This run uses the ASAP7 PDK with modified .lib files. The gates' delay, capacitance and power values were changed, so the results differ from those of the original ASAP7. The other PDK files (.lef, .gds, wire RC) are unchanged.

**src/rtl/lisp_uart_console_if.sv**
```systemverilog
// Register bus between lisp_core and its memory-mapped peripherals.
interface lisp_uart_console_if;
    logic [6:0]  register_index;
    logic        register_read;
    logic        register_write;
    logic [15:0] register_write_value;
    logic [15:0] register_read_value;

    modport master (
        output register_index, register_read, register_write, register_write_value,
        input  register_read_value
    );

    modport slave (
        input  register_index, register_read, register_write, register_write_value,
        output register_read_value
    );
endinterface

```
**src/rtl/lisp_uart_console.sv**
```systemverilog
// Serial console: DATA/STATUS/DIVISOR registers, TX FIFO feeding an 8N1
// transmitter, and an 8N1 receiver with a single holding register.
module lisp_uart_console #(
    parameter int BASE_INDEX      = 0,
    parameter int FIFO_DEPTH      = 8,
    parameter int DEFAULT_DIVISOR = 16,
    parameter int DIV_WIDTH       = 16
) (
    input  logic                 clk,
    input  logic                 reset,
    lisp_uart_console_if.slave   bus,
    output logic                 uart_tx,
    input  logic                 uart_rx,
    output logic                 rx_irq
);
    localparam int PTR_W = $clog2(FIFO_DEPTH);
    localparam int CNT_W = PTR_W + 1;
    localparam logic [6:0] IDX_DATA   = 7'(BASE_INDEX);
    localparam logic [6:0] IDX_STATUS = 7'(BASE_INDEX + 1);
    localparam logic [6:0] IDX_DIV    = 7'(BASE_INDEX + 2);
    localparam logic [DIV_WIDTH-1:0] DIV_MIN = DIV_WIDTH'(4);
    localparam logic [DIV_WIDTH-1:0] DIV_RST = DIV_WIDTH'(DEFAULT_DIVISOR);

    typedef enum logic [1:0] {TX_IDLE, TX_START, TX_DATA, TX_STOP} tx_state_t;
    typedef enum logic [1:0] {RX_IDLE, RX_START, RX_DATA, RX_STOP} rx_state_t;

    // Register-side state
    logic [15:0]          rd_val_q, rd_val_d;
    logic [DIV_WIDTH-1:0] divisor_q, divisor_d;
    logic [7:0]           rx_byte_q, rx_byte_d;
    logic                 rx_valid_q, rx_valid_d;
    logic                 tx_ovf_q, tx_ovf_d;
    logic                 rx_ovr_q, rx_ovr_d;
    logic                 rx_frm_q, rx_frm_d;

    // TX FIFO
    logic [7:0]       fifo_mem [FIFO_DEPTH];
    logic [PTR_W-1:0] wr_ptr_q, wr_ptr_d, rd_ptr_q, rd_ptr_d;
    logic [CNT_W-1:0] count_q, count_d;
    logic             fifo_empty, fifo_full, tx_push, tx_pop, wr_data;
    logic [7:0]       fifo_head;

    // TX FSM
    tx_state_t            tx_state_q;
    logic [DIV_WIDTH-1:0] tx_cnt_q, tx_div_q;
    logic [2:0]           tx_bit_q;
    logic [7:0]           tx_shift_q;
    logic                 uart_tx_q;

    // RX FSM
    rx_state_t            rx_state_q;
    logic [DIV_WIDTH-1:0] rx_cnt_q, rx_div_q;
    logic [2:0]           rx_bit_q;
    logic [7:0]           rx_shift_q;
    logic                 rx_sync1_q, rx_sync2_q, rx_prev_q;
    logic                 rx_fin, rx_done, rx_ferr;

    logic                 tx_idle;
    logic [15:0]          status_word;
    logic [DIV_WIDTH-1:0] div_wval;

    assign fifo_empty = (count_q == '0);
    assign fifo_full  = (count_q == CNT_W'(FIFO_DEPTH));
    assign fifo_head  = fifo_mem[rd_ptr_q];
    assign wr_data    = bus.register_write && (bus.register_index == IDX_DATA);
    // The FSM pops from IDLE, or at the very end of STOP to chain frames gap-free.
    assign tx_pop     = !fifo_empty &&
                        ((tx_state_q == TX_IDLE) || (tx_state_q == TX_STOP && tx_cnt_q == '0));
    // A pop in the same cycle frees a slot for a push into a full FIFO.
    assign tx_push    = wr_data && (!fifo_full || tx_pop);
    assign tx_idle    = fifo_empty && (tx_state_q == TX_IDLE);

    assign rx_fin  = (rx_state_q == RX_STOP) && (rx_cnt_q == '0);
    assign rx_done = rx_fin && rx_sync2_q;
    assign rx_ferr = rx_fin && !rx_sync2_q;

    assign status_word = {8'(count_q), 2'b00, rx_frm_q, rx_ovr_q, tx_ovf_q,
                          rx_valid_q, tx_idle, fifo_full};
    assign div_wval    = bus.register_write_value[DIV_WIDTH-1:0];

    assign bus.register_read_value = rd_val_q;
    assign uart_tx = uart_tx_q;
    assign rx_irq  = rx_valid_q;

    // Bus decode, sticky status bits, RX holding register and FIFO pointers.
    always_comb begin
        rd_val_d   = rd_val_q;
        divisor_d  = divisor_q;
        rx_byte_d  = rx_byte_q;
        rx_valid_d = rx_valid_q;
        tx_ovf_d   = tx_ovf_q;
        rx_ovr_d   = rx_ovr_q;
        rx_frm_d   = rx_frm_q;

        if (bus.register_read) begin
            if (bus.register_index == IDX_DATA) begin
                rd_val_d   = {7'b0, rx_valid_q, rx_byte_q};
                rx_valid_d = 1'b0;
            end else if (bus.register_index == IDX_STATUS) begin
                rd_val_d = status_word;
            end else if (bus.register_index == IDX_DIV) begin
                rd_val_d = 16'(divisor_q);
            end
        end

        if (bus.register_write && bus.register_index == IDX_STATUS) begin
            if (bus.register_write_value[3]) tx_ovf_d = 1'b0;
            if (bus.register_write_value[4]) rx_ovr_d = 1'b0;
            if (bus.register_write_value[5]) rx_frm_d = 1'b0;
        end
        if (bus.register_write && bus.register_index == IDX_DIV)
            divisor_d = (div_wval < DIV_MIN) ? DIV_MIN : div_wval;

        // Hardware sets come after the W1C so a coincident set wins.
        if (wr_data && !tx_push) tx_ovf_d = 1'b1;
        if (rx_done) begin
            rx_byte_d  = rx_shift_q;
            rx_valid_d = 1'b1;
            if (rx_valid_q) rx_ovr_d = 1'b1;
        end
        if (rx_ferr) rx_frm_d = 1'b1;

        wr_ptr_d = wr_ptr_q + PTR_W'(tx_push);
        rd_ptr_d = rd_ptr_q + PTR_W'(tx_pop);
        count_d  = count_q + CNT_W'(tx_push) - CNT_W'(tx_pop);
    end

    // Register-side state update.
    always_ff @(posedge clk) begin
        if (reset) begin
            rd_val_q   <= '0;
            divisor_q  <= DIV_RST;
            rx_byte_q  <= '0;
            rx_valid_q <= 1'b0;
            tx_ovf_q   <= 1'b0;
            rx_ovr_q   <= 1'b0;
            rx_frm_q   <= 1'b0;
            wr_ptr_q   <= '0;
            rd_ptr_q   <= '0;
            count_q    <= '0;
        end else begin
            rd_val_q   <= rd_val_d;
            divisor_q  <= divisor_d;
            rx_byte_q  <= rx_byte_d;
            rx_valid_q <= rx_valid_d;
            tx_ovf_q   <= tx_ovf_d;
            rx_ovr_q   <= rx_ovr_d;
            rx_frm_q   <= rx_frm_d;
            wr_ptr_q   <= wr_ptr_d;
            rd_ptr_q   <= rd_ptr_d;
            count_q    <= count_d;
        end
    end

    // FIFO storage; contents are don't-care while the count says empty.
    always_ff @(posedge clk) begin
        if (tx_push) fifo_mem[wr_ptr_q] <= bus.register_write_value[7:0];
    end

    // TX FSM; uart_tx is registered from the state, so the line lags the state by one clock.
    always_ff @(posedge clk) begin
        if (reset) begin
            tx_state_q <= TX_IDLE;
            tx_cnt_q   <= '0;
            tx_div_q   <= DIV_RST;
            tx_bit_q   <= '0;
            tx_shift_q <= '0;
            uart_tx_q  <= 1'b1;
        end else begin
            uart_tx_q <= (tx_state_q == TX_START) ? 1'b0 :
                         (tx_state_q == TX_DATA)  ? tx_shift_q[0] : 1'b1;
            case (tx_state_q)
                TX_IDLE: begin
                    if (tx_pop) begin
                        tx_shift_q <= fifo_head;
                        tx_div_q   <= divisor_q;
                        tx_cnt_q   <= divisor_q - 1'b1;
                        tx_state_q <= TX_START;
                    end
                end
                TX_START: begin
                    if (tx_cnt_q != '0) tx_cnt_q <= tx_cnt_q - 1'b1;
                    else begin
                        tx_cnt_q   <= tx_div_q - 1'b1;
                        tx_bit_q   <= '0;
                        tx_state_q <= TX_DATA;
                    end
                end
                TX_DATA: begin
                    if (tx_cnt_q != '0) tx_cnt_q <= tx_cnt_q - 1'b1;
                    else begin
                        tx_cnt_q <= tx_div_q - 1'b1;
                        if (tx_bit_q == 3'd7) tx_state_q <= TX_STOP;
                        else begin
                            tx_bit_q   <= tx_bit_q + 1'b1;
                            tx_shift_q <= tx_shift_q >> 1;
                        end
                    end
                end
                TX_STOP: begin
                    if (tx_cnt_q != '0) tx_cnt_q <= tx_cnt_q - 1'b1;
                    else if (tx_pop) begin
                        tx_shift_q <= fifo_head;
                        tx_div_q   <= divisor_q;
                        tx_cnt_q   <= divisor_q - 1'b1;
                        tx_state_q <= TX_START;
                    end else begin
                        tx_state_q <= TX_IDLE;
                    end
                end
                default: tx_state_q <= TX_IDLE;
            endcase
        end
    end

    // Two-flop synchronizer plus one delayed copy for falling-edge detection.
    always_ff @(posedge clk) begin
        if (reset) begin
            rx_sync1_q <= 1'b1;
            rx_sync2_q <= 1'b1;
            rx_prev_q  <= 1'b1;
        end else begin
            rx_sync1_q <= uart_rx;
            rx_sync2_q <= rx_sync1_q;
            rx_prev_q  <= rx_sync2_q;
        end
    end

    // RX FSM: half-bit wait to centre on the start bit, then full-bit steps.
    always_ff @(posedge clk) begin
        if (reset) begin
            rx_state_q <= RX_IDLE;
            rx_cnt_q   <= '0;
            rx_div_q   <= DIV_RST;
            rx_bit_q   <= '0;
            rx_shift_q <= '0;
        end else begin
            case (rx_state_q)
                RX_IDLE: begin
                    if (rx_prev_q && !rx_sync2_q) begin
                        rx_div_q   <= divisor_q;
                        rx_cnt_q   <= (divisor_q >> 1) - 1'b1;
                        rx_state_q <= RX_START;
                    end
                end
                RX_START: begin
                    if (rx_cnt_q != '0) rx_cnt_q <= rx_cnt_q - 1'b1;
                    else if (rx_sync2_q) rx_state_q <= RX_IDLE;
                    else begin
                        rx_cnt_q   <= rx_div_q - 1'b1;
                        rx_bit_q   <= '0;
                        rx_state_q <= RX_DATA;
                    end
                end
                RX_DATA: begin
                    if (rx_cnt_q != '0) rx_cnt_q <= rx_cnt_q - 1'b1;
                    else begin
                        rx_cnt_q   <= rx_div_q - 1'b1;
                        rx_shift_q <= {rx_sync2_q, rx_shift_q[7:1]};
                        if (rx_bit_q == 3'd7) rx_state_q <= RX_STOP;
                        else rx_bit_q <= rx_bit_q + 1'b1;
                    end
                end
                RX_STOP: begin
                    if (rx_cnt_q != '0) rx_cnt_q <= rx_cnt_q - 1'b1;
                    else rx_state_q <= RX_IDLE;
                end
                default: rx_state_q <= RX_IDLE;
            endcase
        end
    end
endmodule

```
**src/flat_wrapper.sv**
```systemverilog
// flat-port wrapper written by rule: the top's interface ports become plain ports
module lisp_uart_console_flat 
#(
    parameter int BASE_INDEX      = 0,
    parameter int FIFO_DEPTH      = 8,
    parameter int DEFAULT_DIVISOR = 16,
    parameter int DIV_WIDTH       = 16
)
  (clk, reset, uart_tx, uart_rx, rx_irq, bus_register_index, bus_register_read, bus_register_write, bus_register_write_value, bus_register_read_value);
  lisp_uart_console_if bus_i ();
  input  logic clk;
  input  logic reset;
  output logic uart_tx;
  input  logic uart_rx;
  output logic rx_irq;
  input wire logic [$bits(bus_i.register_index)-1:0] bus_register_index;
  input wire logic [$bits(bus_i.register_read)-1:0] bus_register_read;
  input wire logic [$bits(bus_i.register_write)-1:0] bus_register_write;
  input wire logic [$bits(bus_i.register_write_value)-1:0] bus_register_write_value;
  output wire logic [$bits(bus_i.register_read_value)-1:0] bus_register_read_value;
  assign bus_i.register_index = bus_register_index;
  assign bus_i.register_read = bus_register_read;
  assign bus_i.register_write = bus_register_write;
  assign bus_i.register_write_value = bus_register_write_value;
  assign bus_register_read_value = bus_i.register_read_value;
  lisp_uart_console #(.BASE_INDEX(BASE_INDEX), .FIFO_DEPTH(FIFO_DEPTH), .DEFAULT_DIVISOR(DEFAULT_DIVISOR), .DIV_WIDTH(DIV_WIDTH)) u_core (.clk(clk), .reset(reset), .bus(bus_i), .uart_tx(uart_tx), .uart_rx(uart_rx), .rx_irq(rx_irq));
endmodule
```
**config.mk**
```make
export PLATFORM = asap7
export DESIGN_NAME = lisp_uart_console_flat
export DESIGN_NICKNAME = d
export VERILOG_FILES = /design/src/rtl/lisp_uart_console_if.sv /design/src/rtl/lisp_uart_console.sv /design/src/flat_wrapper.sv
export SDC_FILE = /design/constraint.sdc
export NUM_CORES = 1
export LEC_CHECK = 0
export ABC_AREA = 1
export ABC_CLOCK_PERIOD_IN_PS = 550
export BC_NLDM_LIB_FILES = /design/modified/asap7sc7p5t_AO_RVT_FF_nldm_211120.lib /design/modified/asap7sc7p5t_INVBUF_RVT_FF_nldm_220122.lib /design/modified/asap7sc7p5t_OA_RVT_FF_nldm_211120.lib /design/modified/asap7sc7p5t_SIMPLE_RVT_FF_nldm_211120.lib /design/modified/asap7sc7p5t_SEQ_RVT_FF_nldm_220123.lib
export CAP_MARGIN = 20
export CORE_UTILIZATION = 50
export CORNER = BC
export DETAILED_ROUTE_END_ITERATION = 16
export DONT_BUFFER_PORTS = 1
export GPL_TIMING_DRIVEN = 0
export PLACE_DENSITY = 0.74
export SLEW_MARGIN = 30
export SYNTH_ARGS = -nofsm -noshare
export SYNTH_HDL_FRONTEND = slang
export SYNTH_SLANG_ARGS = --single-unit
```
**constraint.sdc**
```tcl
# times in ps, capacitances in fF
create_clock -name clk -period 550 [get_ports clk]
set_input_delay 0 -clock clk [delete_from_list [all_inputs] [get_ports clk]]
set_output_delay 0 -clock clk [all_outputs]
set_load 1 [all_outputs]
```
**asap7_excerpts/config.mk**
```make
# From asap7/config.mk (excerpt)
# A value set with ?= is a default, which the design's own settings replace.
export DONT_USE_CELLS          = *x1p*_ASAP7* *xp*_ASAP7*
export DONT_USE_CELLS          += SDF* ICG*
export IO_PLACER_H             ?= M4
export IO_PLACER_V             ?= M5
export PLACE_DENSITY ?= 0.60
export MIN_ROUTING_LAYER       ?= M2
export MIN_CLK_ROUTING_LAYER   ?= M4
export MAX_ROUTING_LAYER       ?= M7
```
**asap7_excerpts/tech.lef**
```lef
# From asap7/lef/asap7_tech_1x_201209.lef (excerpt)
LAYER M2
  TYPE ROUTING ;
  DIRECTION HORIZONTAL ;
  WIDTH 0.018 ;
  PITCH 0.045 0.036 ;
END M2
LAYER M3
  TYPE ROUTING ;
  DIRECTION VERTICAL ;
  PITCH 0.036 ;
  WIDTH 0.018 ;
END M3
LAYER M4
  TYPE ROUTING ;
  DIRECTION HORIZONTAL ;
  PITCH 0.048 ;
  WIDTH 0.024 ;
END M4
LAYER M5
  TYPE ROUTING ;
  DIRECTION VERTICAL ;
  PITCH 0.048 ;
  WIDTH 0.024 ;
END M5
LAYER M6
  TYPE ROUTING ;
  DIRECTION HORIZONTAL ;
  PITCH 0.064 ;
  WIDTH 0.032 ;
END M6
LAYER M7
  TYPE ROUTING ;
  DIRECTION VERTICAL ;
  PITCH 0.064 ;
  WIDTH 0.032 ;
  TYPE ROUTING ;
  DIRECTION VERTICAL ;
END M7
# From asap7/lef/asap7sc7p5t_28_R_1x_220121a.lef (excerpt)
SITE asap7sc7p5t
  CLASS CORE ;
  SIZE 0.054 BY 0.270 ;
END asap7sc7p5t
```
**asap7_excerpts/setRC.tcl**
```tcl
# From asap7/setRC.tcl (excerpt)
# kohm/um and fF/um, for estimates until the routed wires are extracted.
set_layer_rc -layer M2 -resistance 4.62311E-02 -capacitance 1.84542E-01
set_layer_rc -layer M3 -resistance 3.63251E-02 -capacitance 1.53955E-01
set_layer_rc -layer M4 -resistance 2.03083E-02 -capacitance 1.89434E-01
set_layer_rc -layer M5 -resistance 1.93005E-02 -capacitance 1.71593E-01
set_layer_rc -layer M6 -resistance 1.18619E-02 -capacitance 1.76146E-01
set_layer_rc -layer M7 -resistance 1.25311E-02 -capacitance 1.47030E-01
set_wire_rc -signal -resistance 3.23151E-02 -capacitance 1.73323E-01
set_wire_rc -clock -resistance 5.13971E-02 -capacitance 1.44549E-01
```
**asap7_excerpts/modified/cells.lib**
```liberty
/* modified .lib (not the original values) */
/* Excerpt of the modified library that the flow read. It holds, for a selection of cell families,
   the type with the most total area after synthesis. Some cells of the worst setup path after
   layout are included. Delay tables are given for some arcs of that path, cut to the rows and
   columns near its slews and loads. The other tables are samples, cut to their first index points.
   All files have the units and conditions of the first. Other cells, attributes and tables are
   omitted. */
/* /design/modified/asap7sc7p5t_AO_RVT_FF_nldm_211120.lib (modified) */
library (asap7sc7p5t_AO_RVT_FF_nldm_211120) {
  delay_model : table_lookup;
  capacitive_load_unit (1,ff);
  leakage_power_unit : "1pW";
  time_unit : "1ps";
  voltage_unit : "1V";
  nom_voltage : 0.77;
  lu_table_template (delay_template_7x7_x1) {
    variable_1 : input_net_transition;
    variable_2 : total_output_net_capacitance;
  }
  cell (AO21x1_ASAP7_75t_R) {
    area : 0.08748;
    leakage_power () {
      value : 100.879;
    }
    pin (Y) {
      direction : output;
      function : "(A1 * A2) + (B)";
      max_capacitance : 46.08;
    }
    pin (A1) {
      direction : input;
      capacitance : 0.78741;
    }
    pin (A2) {
      direction : input;
      capacitance : 0.8054;
    }
    pin (B) {
      direction : input;
      capacitance : 0.805768;
    }
  }
  cell (AOI21x1_ASAP7_75t_R) {
    area : 0.11664;
    pin (Y) {
      direction : output;
      function : "(!A1 * !B) + (!A2 * !B)";
      max_capacitance : 23.04;
      timing () {
        related_pin : "A2";
        timing_sense : negative_unate;
        timing_type : combinational;
        cell_fall (delay_template_7x7_x1) {
          index_1 ("10, 20, 40");
          index_2 ("0.72, 1.44");
          values ( \
            "4.91968, 6.04391", \
            "5.86247, 7.1333", \
            "7.1196, 8.71965" \
          );
        }
      }
    }
    pin (A1) {
      direction : input;
      capacitance : 1.57453;
    }
    pin (A2) {
      direction : input;
      capacitance : 1.38401;
    }
    pin (B) {
      direction : input;
      capacitance : 1.57686;
    }
  }
}
/* /design/modified/asap7sc7p5t_INVBUF_RVT_FF_nldm_220122.lib (modified) */
library (asap7sc7p5t_INVBUF_RVT_FF_nldm_211120) {
  lu_table_template (delay_template_7x7_x1) {
    variable_1 : input_net_transition;
    variable_2 : total_output_net_capacitance;
  }
  cell (BUFx2_ASAP7_75t_R) {
    area : 0.0729;
    leakage_power () {
      value : 159.171;
    }
    pin (Y) {
      direction : output;
      function : "A";
      max_capacitance : 92.16;
      timing () {
        related_pin : "A";
        timing_sense : positive_unate;
        timing_type : combinational;
        cell_fall (delay_template_7x7_x1) {
          index_1 ("5, 10");
          index_2 ("1.44, 2.88, 5.76, 11.52");
          values ( \
            "14.4667, 16.8539, 20.9747, 28.472", \
            "16.2356, 18.6247, 22.7138, 30.2089" \
          );
        }
      }
    }
    pin (A) {
      direction : input;
      capacitance : 0.669369;
    }
  }
  cell (INVx1_ASAP7_75t_R) {
    area : 0.04374;
    leakage_power () {
      value : 60.9923;
    }
    pin (Y) {
      direction : output;
      function : "!A";
      max_capacitance : 46.08;
    }
    pin (A) {
      direction : input;
      capacitance : 0.793111;
    }
  }
  cell (INVx4_ASAP7_75t_R) {
    area : 0.08748;
    pin (Y) {
      direction : output;
      function : "!A";
      max_capacitance : 184.32;
      timing () {
        related_pin : "A";
        timing_sense : negative_unate;
        timing_type : combinational;
        cell_fall (delay_template_7x7_x1) {
          index_1 ("20, 40, 80");
          index_2 ("2.88, 5.76, 11.52");
          values ( \
            "5.56148, 7.75662, 11.1383", \
            "6.95872, 9.92417, 14.4372", \
            "8.60941, 12.5228, 18.4954" \
          );
        }
      }
    }
    pin (A) {
      direction : input;
      capacitance : 3.00823;
    }
  }
}
/* /design/modified/asap7sc7p5t_OA_RVT_FF_nldm_211120.lib (modified) */
library (asap7sc7p5t_OA_RVT_FF_nldm_211120) {
  lu_table_template (delay_template_7x7_x1) {
    variable_1 : input_net_transition;
    variable_2 : total_output_net_capacitance;
  }
  power_lut_template (power_template_7x7_x1) {
    variable_1 : input_transition_time;
    variable_2 : total_output_net_capacitance;
  }
  cell (OA21x2_ASAP7_75t_R) {
    area : 0.10206;
    leakage_power () {
      value : 145.623;
    }
    pin (Y) {
      direction : output;
      function : "(A1 * B) + (A2 * B)";
      max_capacitance : 92.16;
      timing () {
        related_pin : "A2";
        timing_sense : positive_unate;
        timing_type : combinational;
        cell_rise (delay_template_7x7_x1) {
          index_1 ("20, 40");
          index_2 ("1.44, 2.88");
          values ( \
            "14.8755, 16.8254", \
            "17.7474, 19.7483" \
          );
        }
      }
      internal_power () {
        related_pin : "B";
        when : "(!A1 * A2)";
        rise_power (power_template_7x7_x1) {
          index_1 ("5, 10");
          index_2 ("1.44, 2.88, 5.76");
          values ( \
            "0.298485, 0.312298, 0.327691", \
            "0.290374, 0.303271, 0.319482" \
          );
        }
      }
    }
    pin (A1) {
      direction : input;
      capacitance : 0.562705;
    }
    pin (A2) {
      direction : input;
      capacitance : 0.590126;
    }
    pin (B) {
      direction : input;
      capacitance : 0.579052;
    }
  }
}
/* /design/modified/asap7sc7p5t_SIMPLE_RVT_FF_nldm_211120.lib (modified) */
library (asap7sc7p5t_SIMPLE_RVT_FF_nldm_250407) {
  lu_table_template (delay_template_7x7) {
    variable_1 : input_net_transition;
    variable_2 : total_output_net_capacitance;
  }
  power_lut_template (power_template_7x7) {
    variable_1 : input_transition_time;
    variable_2 : total_output_net_capacitance;
  }
  cell (AND2x2_ASAP7_75t_R) {
    area : 0.08748;
    cell_leakage_power : 146.223;
    leakage_power () {
      value : 146.223;
    }
    pin (Y) {
      direction : output;
      function : "(A * B)";
      max_capacitance : 92.16;
      timing () {
        related_pin : "A";
        timing_sense : positive_unate;
        timing_type : combinational;
        cell_rise (delay_template_7x7) {
          index_1 ("5, 10");
          index_2 ("1.44, 2.88");
          values ( \
            "19.2043, 22.4927", \
            "20.4862, 23.7714" \
          );
        }
      }
    }
    pin (A) {
      direction : input;
      capacitance : 0.548561;
    }
    pin (B) {
      direction : input;
      capacitance : 0.559701;
    }
  }
  cell (FAx1_ASAP7_75t_R) {
    area : 0.20412;
    cell_leakage_power : 277.771;
    leakage_power () {
      value : 277.771;
    }
    pin (CON) {
      direction : output;
      function : "(!A * !B) + (!A * !CI) + (!B * !CI)";
      max_capacitance : 46.08;
      timing () {
        related_pin : "A";
        timing_sense : negative_unate;
        timing_type : combinational;
        cell_rise (delay_template_7x7) {
          index_1 ("5, 10");
          index_2 ("0.72, 1.44, 2.88");
          values ( \
            "9.97273, 12.6565, 17.9649", \
            "10.9343, 13.627, 18.9512" \
          );
        }
      }
    }
    pin (SN) {
      direction : output;
      function : "(A * B * !CI) + (A * !B * CI) + (!A * B * CI) + (!A * !B * !CI)";
      max_capacitance : 46.08;
    }
    pin (A) {
      direction : input;
      capacitance : 2.00241;
    }
    pin (B) {
      direction : input;
      capacitance : 2.19714;
    }
    pin (CI) {
      direction : input;
      capacitance : 1.61826;
    }
  }
  cell (NAND2x1_ASAP7_75t_R) {
    area : 0.08748;
    cell_leakage_power : 120.488;
    leakage_power () {
      value : 120.488;
    }
    pin (Y) {
      direction : output;
      function : "(!A) + (!B)";
      max_capacitance : 46.08;
      internal_power () {
        related_pin : "B";
        rise_power (power_template_7x7) {
          index_1 ("5, 10, 20");
          index_2 ("0.72, 1.44, 2.88");
          values ( \
            "0.33928, 0.370942, 0.399913", \
            "0.309443, 0.336914, 0.368866", \
            "0.298895, 0.315329, 0.337376" \
          );
        }
      }
    }
    pin (A) {
      direction : input;
      capacitance : 0.949502;
    }
    pin (B) {
      direction : input;
      capacitance : 0.950884;
    }
  }
  cell (NAND2x2_ASAP7_75t_R) {
    area : 0.1458;
    pin (Y) {
      direction : output;
      function : "(!A) + (!B)";
      max_capacitance : 92.16;
      timing () {
        related_pin : "B";
        timing_sense : negative_unate;
        timing_type : combinational;
        cell_rise (delay_template_7x7) {
          index_1 ("10, 20, 40, 80, 160");
          index_2 ("1.44, 2.88, 5.76, 11.52, 23.04");
          values ( \
            "5.54608, 7.02933, 9.83605, 15.2865, 26.0274", \
            "7.11921, 9.07536, 12.1926, 17.661, 28.4303", \
            "9.42949, 11.9721, 16.0638, 22.4732, 33.2947", \
            "12.8846, 16.2388, 21.6112, 30.0339, 42.9451", \
            "18.2269, 22.5595, 29.6885, 40.8311, 57.8291" \
          );
        }
      }
    }
    pin (A) {
      direction : input;
      capacitance : 1.8472;
    }
    pin (B) {
      direction : input;
      capacitance : 1.95515;
    }
  }
  cell (NOR2x1_ASAP7_75t_R) {
    area : 0.08748;
    cell_leakage_power : 56.4237;
    leakage_power () {
      value : 56.4237;
    }
    pin (Y) {
      direction : output;
      function : "(!A * !B)";
      max_capacitance : 46.08;
    }
    pin (A) {
      direction : input;
      capacitance : 0.958707;
    }
    pin (B) {
      direction : input;
      capacitance : 0.971687;
    }
  }
  cell (NOR2x2_ASAP7_75t_R) {
    area : 0.1458;
    pin (Y) {
      direction : output;
      function : "(!A * !B)";
      max_capacitance : 92.16;
      timing () {
        related_pin : "B";
        timing_sense : negative_unate;
        timing_type : combinational;
        cell_rise (delay_template_7x7) {
          index_1 ("10, 20");
          index_2 ("2.88, 5.76, 11.52, 23.04");
          values ( \
            "8.33417, 11.6616, 18.188, 31.1224", \
            "10.4731, 14.3898, 20.9496, 33.9081" \
          );
        }
      }
    }
    pin (A) {
      direction : input;
      capacitance : 1.85531;
    }
    pin (B) {
      direction : input;
      capacitance : 1.95939;
    }
  }
  cell (OR4x1_ASAP7_75t_R) {
    area : 0.10206;
    cell_leakage_power : 124.288;
    leakage_power () {
      value : 124.288;
    }
    pin (Y) {
      direction : output;
      function : "(A) + (B) + (C) + (D)";
      max_capacitance : 46.08;
      timing () {
        related_pin : "A";
        timing_sense : positive_unate;
        timing_type : combinational;
        cell_rise (delay_template_7x7) {
          index_1 ("5, 10");
          index_2 ("0.72, 1.44");
          values ( \
            "9.46495, 11.4192", \
            "10.8173, 12.7739" \
          );
        }
      }
    }
    pin (A) {
      direction : input;
      capacitance : 0.880286;
    }
    pin (B) {
      direction : input;
      capacitance : 0.822284;
    }
    pin (C) {
      direction : input;
      capacitance : 0.820528;
    }
    pin (D) {
      direction : input;
      capacitance : 0.844794;
    }
  }
  cell (XOR2x2_ASAP7_75t_R) {
    area : 0.16038;
    cell_leakage_power : 182.955;
    leakage_power () {
      value : 182.955;
    }
    pin (Y) {
      direction : output;
      function : "(A * !B) + (!A * B)";
      max_capacitance : 92.16;
      timing () {
        related_pin : "A";
        timing_sense : non_unate;
        timing_type : combinational;
        cell_rise (delay_template_7x7) {
          index_1 ("5, 10, 20");
          index_2 ("1.44, 2.88");
          values ( \
            "23.0015, 25.5757", \
            "24.4626, 27.0409", \
            "27.0036, 29.5841" \
          );
        }
      }
    }
    pin (A) {
      direction : input;
      capacitance : 0.985868;
    }
    pin (B) {
      direction : input;
      capacitance : 1.07092;
    }
  }
}
/* /design/modified/asap7sc7p5t_SEQ_RVT_FF_nldm_220123.lib (modified) */
library (asap7sc7p5t_SEQ_RVT_FF_nldm_220123) {
  lu_table_template (delay_template_7x7) {
    variable_1 : input_net_transition;
    variable_2 : total_output_net_capacitance;
  }
  power_lut_template (passive_power_template_7x1) {
    variable_1 : input_transition_time;
  }
  cell (DFFHQNx1_ASAP7_75t_R) {
    area : 0.2916;
    leakage_power () {
      value : 260.708;
    }
    pin (QN) {
      direction : output;
      function : "IQN";
      max_capacitance : 46.08;
      timing () {
        related_pin : "CLK";
        timing_sense : non_unate;
        timing_type : rising_edge;
        cell_fall (delay_template_7x7) {
          index_1 ("5, 10, 20");
          index_2 ("5.76, 11.52, 23.04");
          values ( \
            "55.9723, 72.3754, 102.631", \
            "57.6689, 74.0558, 104.33", \
            "60.6801, 77.1006, 107.342" \
          );
        }
      }
    }
    pin (CLK) {
      direction : input;
      capacitance : 0.668173;
      internal_power () {
        when : "(!D * !QN)";
        fall_power (passive_power_template_7x1) {
          index_1 ("5, 10");
          values ( \
            "0.70074, 0.695084" \
          );
        }
      }
    }
    pin (D) {
      direction : input;
      capacitance : 0.795328;
    }
    ff (IQN,IQNN) {
      clocked_on : "CLK";
      next_state : "!D";
    }
  }
}
```
Results with the modified .lib:
Cells and area after synthesis, for the excerpt's cell types:

Instances and area
* DFFHQNx1: number 212, total area 61.819 um^2
* NAND2x1: number 205, total area 17.933 um^2
* OA21x2: number 168, total area 17.146 um^2
* AO21x1: number 185, total area 16.184 um^2
* NOR2x1: number 124, total area 10.848 um^2
* INVx1: number 215, total area 9.404 um^2
* AOI21x1: number 79, total area 9.215 um^2
* XOR2x2: number 28, total area 4.491 um^2
* BUFx2: number 46, total area 3.353 um^2
* NAND2x2: number 15, total area 2.187 um^2
* OR4x1: number 14, total area 1.429 um^2
* AND2x2: number 11, total area 0.962 um^2
* NOR2x2: number 5, total area 0.729 um^2
* INVx4: number 3, total area 0.262 um^2
* FAx1: number 1, total area 0.204 um^2
* types not in the excerpt (23): number 206, total area 26.054 um^2
* total: number 1517, total area 182.221 um^2

Worst setup path after layout, arc by arc:

With extracted wires. A load is pins plus wire; the timer also models wire resistance, so a delay can differ from the table's value at that load.

* kind: flip-flop to flip-flop
* clock arrival at the launching flip-flop: 86.1 ps

Arcs
* DFFHQNx1: arc CLK->QN, transitions rise->fall, input wire delay 0.0 ps, slew at the input 15.0 ps, fanout 6, output load 7.91 fF, cell delay 65.0 ps
* NAND2x2: arc B->Y, transitions fall->rise, input wire delay 0.5 ps, slew at the input 56.0 ps, fanout 8, output load 11.42 fF, cell delay 24.3 ps
* INVx4: arc A->Y, transitions rise->fall, input wire delay 0.7 ps, slew at the input 34.1 ps, fanout 6, output load 10.11 fF, cell delay 11.7 ps
* NOR2x2: arc B->Y, transitions fall->rise, input wire delay 0.6 ps, slew at the input 18.1 ps, fanout 6, output load 10.16 fF, cell delay 18.4 ps
* INVx4: arc A->Y, transitions rise->fall, input wire delay 1.2 ps, slew at the input 32.8 ps, fanout 2, output load 4.21 fF, cell delay 7.5 ps
* NAND2x2: arc A->Y, transitions fall->rise, input wire delay 0.3 ps, slew at the input 10.2 ps, fanout 5, output load 6.77 fF, cell delay 10.5 ps
* AOI21x1: arc A2->Y, transitions rise->fall, input wire delay 3.2 ps, slew at the input 25.4 ps, fanout 1, output load 0.84 fF, cell delay 6.4 ps
* BUFx2: arc A->Y, transitions fall->fall, input wire delay 0.1 ps, slew at the input 9.9 ps, fanout 1, output load 0.82 fF, cell delay 15.2 ps
* BUFx2: arc A->Y, transitions fall->fall, input wire delay 0.1 ps, slew at the input 5.9 ps, fanout 4, output load 6.46 fF, cell delay 22.0 ps
* NAND2x2: arc B->Y, transitions fall->rise, input wire delay 0.5 ps, slew at the input 21.3 ps, fanout 2, output load 1.68 fF, cell delay 7.6 ps
* BUFx2: arc A->Y, transitions rise->rise, input wire delay 0.1 ps, slew at the input 11.2 ps, fanout 9, output load 11.44 fF, cell delay 30.5 ps
* INVx4: arc A->Y, transitions rise->fall, input wire delay 1.0 ps, slew at the input 41.6 ps, fanout 3, output load 6.48 fF, cell delay 10.2 ps
* NAND2x2: arc B->Y, transitions fall->rise, input wire delay 0.7 ps, slew at the input 14.5 ps, fanout 7, output load 9.18 fF, cell delay 12.3 ps
* BUFx3: arc A->Y, transitions rise->rise, input wire delay 2.5 ps, slew at the input 26.5 ps, fanout 10, output load 8.11 fF, cell delay 25.1 ps
* OA21x2: arc A2->Y, transitions rise->rise, input wire delay 0.7 ps, slew at the input 22.3 ps, fanout 1, output load 1.04 fF, cell delay 14.6 ps
* BUFx2: arc A->Y, transitions rise->rise, input wire delay 0.1 ps, slew at the input 5.9 ps, fanout 1, output load 1.26 fF, cell delay 13.8 ps

* arrival: 393.6 ps
* data required time: 626.7 ps
* setup slack: 233.1 ps

Results with the modified .lib:
==> implementation parameters <==
Parameter                              Value

Place
  RD Place Congestion    just under 0.6
  Worst setup slack after placement    between 200 and 300 ps
  Cell Count Post-Placement    1,657
  Detailed placer's ending HPWL    about 3100 microns
  Area after detailed placement    around 190 sq um
  Number of I/O port buffers    0

Clock network
  Clock tree from TritonCTS    done
  Clock tree sinks    212
  Bufs on Longest Clock Path    3
  Number of setup buffers added after CTS    0
  Clock slew seen by the registers of the worst setup and hold paths    roughly 15 ps
  Root buffer cell    BUFx4_ASAP7_75t_R
  Number of buffers added by the clock tree synthesis step    26
  Clock insertion delay at the later pin of the skew report    a little under 90 ps
  Post-CTS Resized    0
  Number of levels the H-tree was split into    1
  Hold Buf Count CTS    between 200 and 250

Synth
  Top cell type by total area after synthesis    DFFHQNx1_ASAP7_75t_R
  Post-synthesis register bit count    212
  Cells after synthesis    between 1,500 and 2,000
  Async set-reset flop share out of synthesis    0%
  Most common flop cell mapped by yosys    DFFHQNx1_ASAP7_75t_R
  Number of nets produced by synthesis    1,546
  Synth Warn #    1
  Mean area per synthesized cell    between 0.1 and 0.15 sq um
  Top-area cell type share of the netlist area    33.93%
  Yosys cell types    38
  Cell types occupying the most area after synthesis    DFFHQNx1_ASAP7_75t_R, NAND2x1_ASAP7_75t_R, OA21x2_ASAP7_75t_R
  Share of the yosys chip area belonging to registers    about a third
  Most instantiated cells after synthesis    INVx1_ASAP7_75t_R, DFFHQNx1_ASAP7_75t_R, NAND2x1_ASAP7_75t_R, AO21x1_ASAP7_75t_R, OA21x2_ASAP7_75t_R
  Post-Syn Area    between 150 and 200 sq um
  Most frequent cell after synthesis    INVx1_ASAP7_75t_R

Setup path
  Worst reg-to-reg path cell count    15
  Startpoint-to-endpoint class of the critical path    flip-flop to flip-flop
  Data arrival, critical path    just under 400 ps
  Nature of the critical path startpoint    flip-flop
  Maximum fanout along the worst path    10
  Type of destination of the critical path    flip-flop
  FF-to-FF setup slack    about 230 ps
  Launching point of the worst reg2reg path    u_core.tx_state_q[0]$_SDFFE_PP0P_
  Critical path launch point    u_core.tx_state_q[0]$_SDFFE_PP0P_
  Capture instance of the worst register-to-register path    u_core.fifo_mem[4][1]$_DFFE_PP_
  WP data required    around 630 ps

Detailed routing
  Residual DRC count    0
  Vias    14,110
  Drt wl/cell    2.260 microns
  Residual antenna-violating net count after detailed routing    0
  Via density    ~7.3
  Total wire length after detailed routing    4340 microns
  Number of detailed-route iterations in the first pass    4
  Starting DRC count in detailed routing    260

STA
  Setup slack after layout    approximately 230 ps
  RSZ-0062 raised after global routing    no
  Highest clock rate    3156 MHz
  Final hold slack    between 4 and 5 ps
  Max-slew violation count    0
  Accumulated negative setup slack    0 ps
  Final clock skew    about 7.7 ps
  Final count of hold timing violations    0
  Relative slew margins    between 70 and 80%
  Number of setup violations in the final report    0
  Share of the cycle needed by the critical path after routing    a little under 60%
  Minimum clock period after layout    around 320 ps
  Worst slew pin tran    just under 90 ps

Finish
  Fill cell total of the finished layout    around 1,700
  Cell area after layout    between 200 and 250 sq um
  Synth-to-layout area growth    14.44%
  Antenna diodes    0
  Final core occ    57.88%
  Final net count    about 1,800
  Fraction of layout instances using a drive strength above 1    between 30% and 40%
  Non-Filler Instances    1,920

Global route
  Total congestion overflow after global routing    0
  Global-route wire length before repair    ~6700 microns
  Via count of the first global-routing pass    12,713
  Largest net degree at the start of global routing    15
  Total global routing track utilization    a little under an eighth

Power
  Pwr per Cell Area    roughly 13,000 nW/um^2
  Final Power    2.663 mW
  Leakage power    215.4 nW
  Worst ir drop on vdd    between 0.003 and 0.004 V

Min path
  End of the worst hold path    u_core.divisor_q[13]$_SDFFE_PP0P_
  Number of cells on the worst hold path    8
  Type of the worst min-delay path    primary input to flip-flop
  Hold path startpoint    bus_register_write_value[13]

Flow run
  Number of max-cap violations    0

Floorplanning
  Horiz. Die Dim    roughly 21 microns
  Starting density of the core    50.58%
  Top Ports    46
  Area enclosed by the die boundary    about 440 sq um
  Chip height    21.09 microns
  Row Count    70
  Core Footprint    roughly 360 sq um

Outcome
  Result of the run    completed
-- per-layer routing --
metal | vias to the layer above | track usage (%) | wire length [microns]
M6 | 0 | 0 | 0
M4 | 91 | 2.659 | 462
M1 | 5472 | - | -
M3 | 827 | 24.24 | 2166
M5 | 0 | 1.825 | 88
M2 | 7720 | 26.82 | 1623
M7 | - | 0 | 0
-- cell families (layout without fill, tap and decap cells) --
logic type / count (synthesis) / after routing / share of synthesized area (%)
compound gates: 561 / 561 / 32.07
buf+inv: 281 / 544 / 8.057
fa+ha+maj: 1 / 1 / 0.1120
simple gates: 427 / 427 / 22.76
flops: 212 / 212 / 33.93
xor+xnor: 35 / 35 / 3.080
-- cells in the final DEF, fill, tap and decap left out, types with 8 or more instances in the layout --
cell,n
BUFx3_ASAP7_75t_R,13
BUFx4f_ASAP7_75t_R,8
XOR2x2_ASAP7_75t_R,28
OAI21x1_ASAP7_75t_R,74
NOR3x1_ASAP7_75t_R,11
NAND3x1_ASAP7_75t_R,20
BUFx2_ASAP7_75t_R,272
AO21x1_ASAP7_75t_R,185
OA21x2_ASAP7_75t_R,168
OAI22x1_ASAP7_75t_R,12
NOR2x1_ASAP7_75t_R,124
DFFHQNx1_ASAP7_75t_R,212
NAND2x2_ASAP7_75t_R,15
BUFx8_ASAP7_75t_R,23
OA211x2_ASAP7_75t_R,18
OR4x1_ASAP7_75t_R,14
NAND2x1_ASAP7_75t_R,205
INVx1_ASAP7_75t_R,215
OR2x2_ASAP7_75t_R,8
AOI21x1_ASAP7_75t_R,79
AND2x2_ASAP7_75t_R,11
-- flip-flops by register name (all words and copies together), names as in the netlist, 2 cells and up --
| signal | cells |
|---|---|
| u_core.fifo_mem | 64 |
| u_core.bus.register_read_value | 16 |
| u_core.divisor_q | 16 |
| u_core.rx_cnt_q | 16 |
| u_core.rx_div_q | 16 |
| u_core.tx_cnt_q | 16 |
| u_core.tx_div_q | 16 |
| u_core.rx_byte_q | 8 |
| u_core.rx_shift_q | 8 |
| u_core.tx_shift_q | 8 |
| u_core.count_q | 4 |
| u_core.rd_ptr_q | 3 |
| u_core.rx_bit_q | 3 |
| u_core.tx_bit_q | 3 |
| u_core.wr_ptr_q | 3 |
| u_core.rx_state_q | 2 |
| u_core.tx_state_q | 2 |
-- worst max-delay path by stage --
stage	to	slack, ps	cells after the start
floorplan	u_core.fifo_mem[3][0]$_DFFE_PP_	324	11
global placement	u_core.fifo_mem[3][3]$_DFFE_PP_	297	11
detailed placement	u_core.fifo_mem[3][6]$_DFFE_PP_	295	11
CTS	u_core.fifo_mem[6][4]$_DFFE_PP_	241	15
global route	u_core.fifo_mem[4][7]$_DFFE_PP_	228	15
finish	u_core.fifo_mem[4][1]$_DFFE_PP_	233	15
-- where the power goes --
part,internal [mW],leakage [nW],switching [mW]
combinational,0.623,149,0.712
sequential,0.667,57.1,0.0668
clock,0.326,9.29,0.268
total,1.62,215,1.05
-- critical path, cell delays in order, from the launching register on --
cell and delay, ps:
DFFHQNx1_ASAP7_75t_R 65, NAND2x2_ASAP7_75t_R 24, INVx4_ASAP7_75t_R 12, NOR2x2_ASAP7_75t_R 18, INVx4_ASAP7_75t_R 8, NAND2x2_ASAP7_75t_R 10
AOI21x1_ASAP7_75t_R 6, BUFx2_ASAP7_75t_R 15, BUFx2_ASAP7_75t_R 22, NAND2x2_ASAP7_75t_R 8, BUFx2_ASAP7_75t_R 30, INVx4_ASAP7_75t_R 10
NAND2x2_ASAP7_75t_R 12, BUFx3_ASAP7_75t_R 25, OA21x2_ASAP7_75t_R 15, BUFx2_ASAP7_75t_R 14
-- area by class of cell --
class	instances	area (sq um)	share of cell area, %
clock inverters	3	0.4957	0.2377
repair buffers	216	15.75	7.551
flip-flops and latches	212	61.82	29.64
multi-input cells	1024	105.7	50.70
plain buffers	61	4.899	2.349
well taps	140	4.082	1.958
clock buffers	44	5.992	2.874
inverters	220	9.783	4.691
Power figures use the tool's default switching activity.
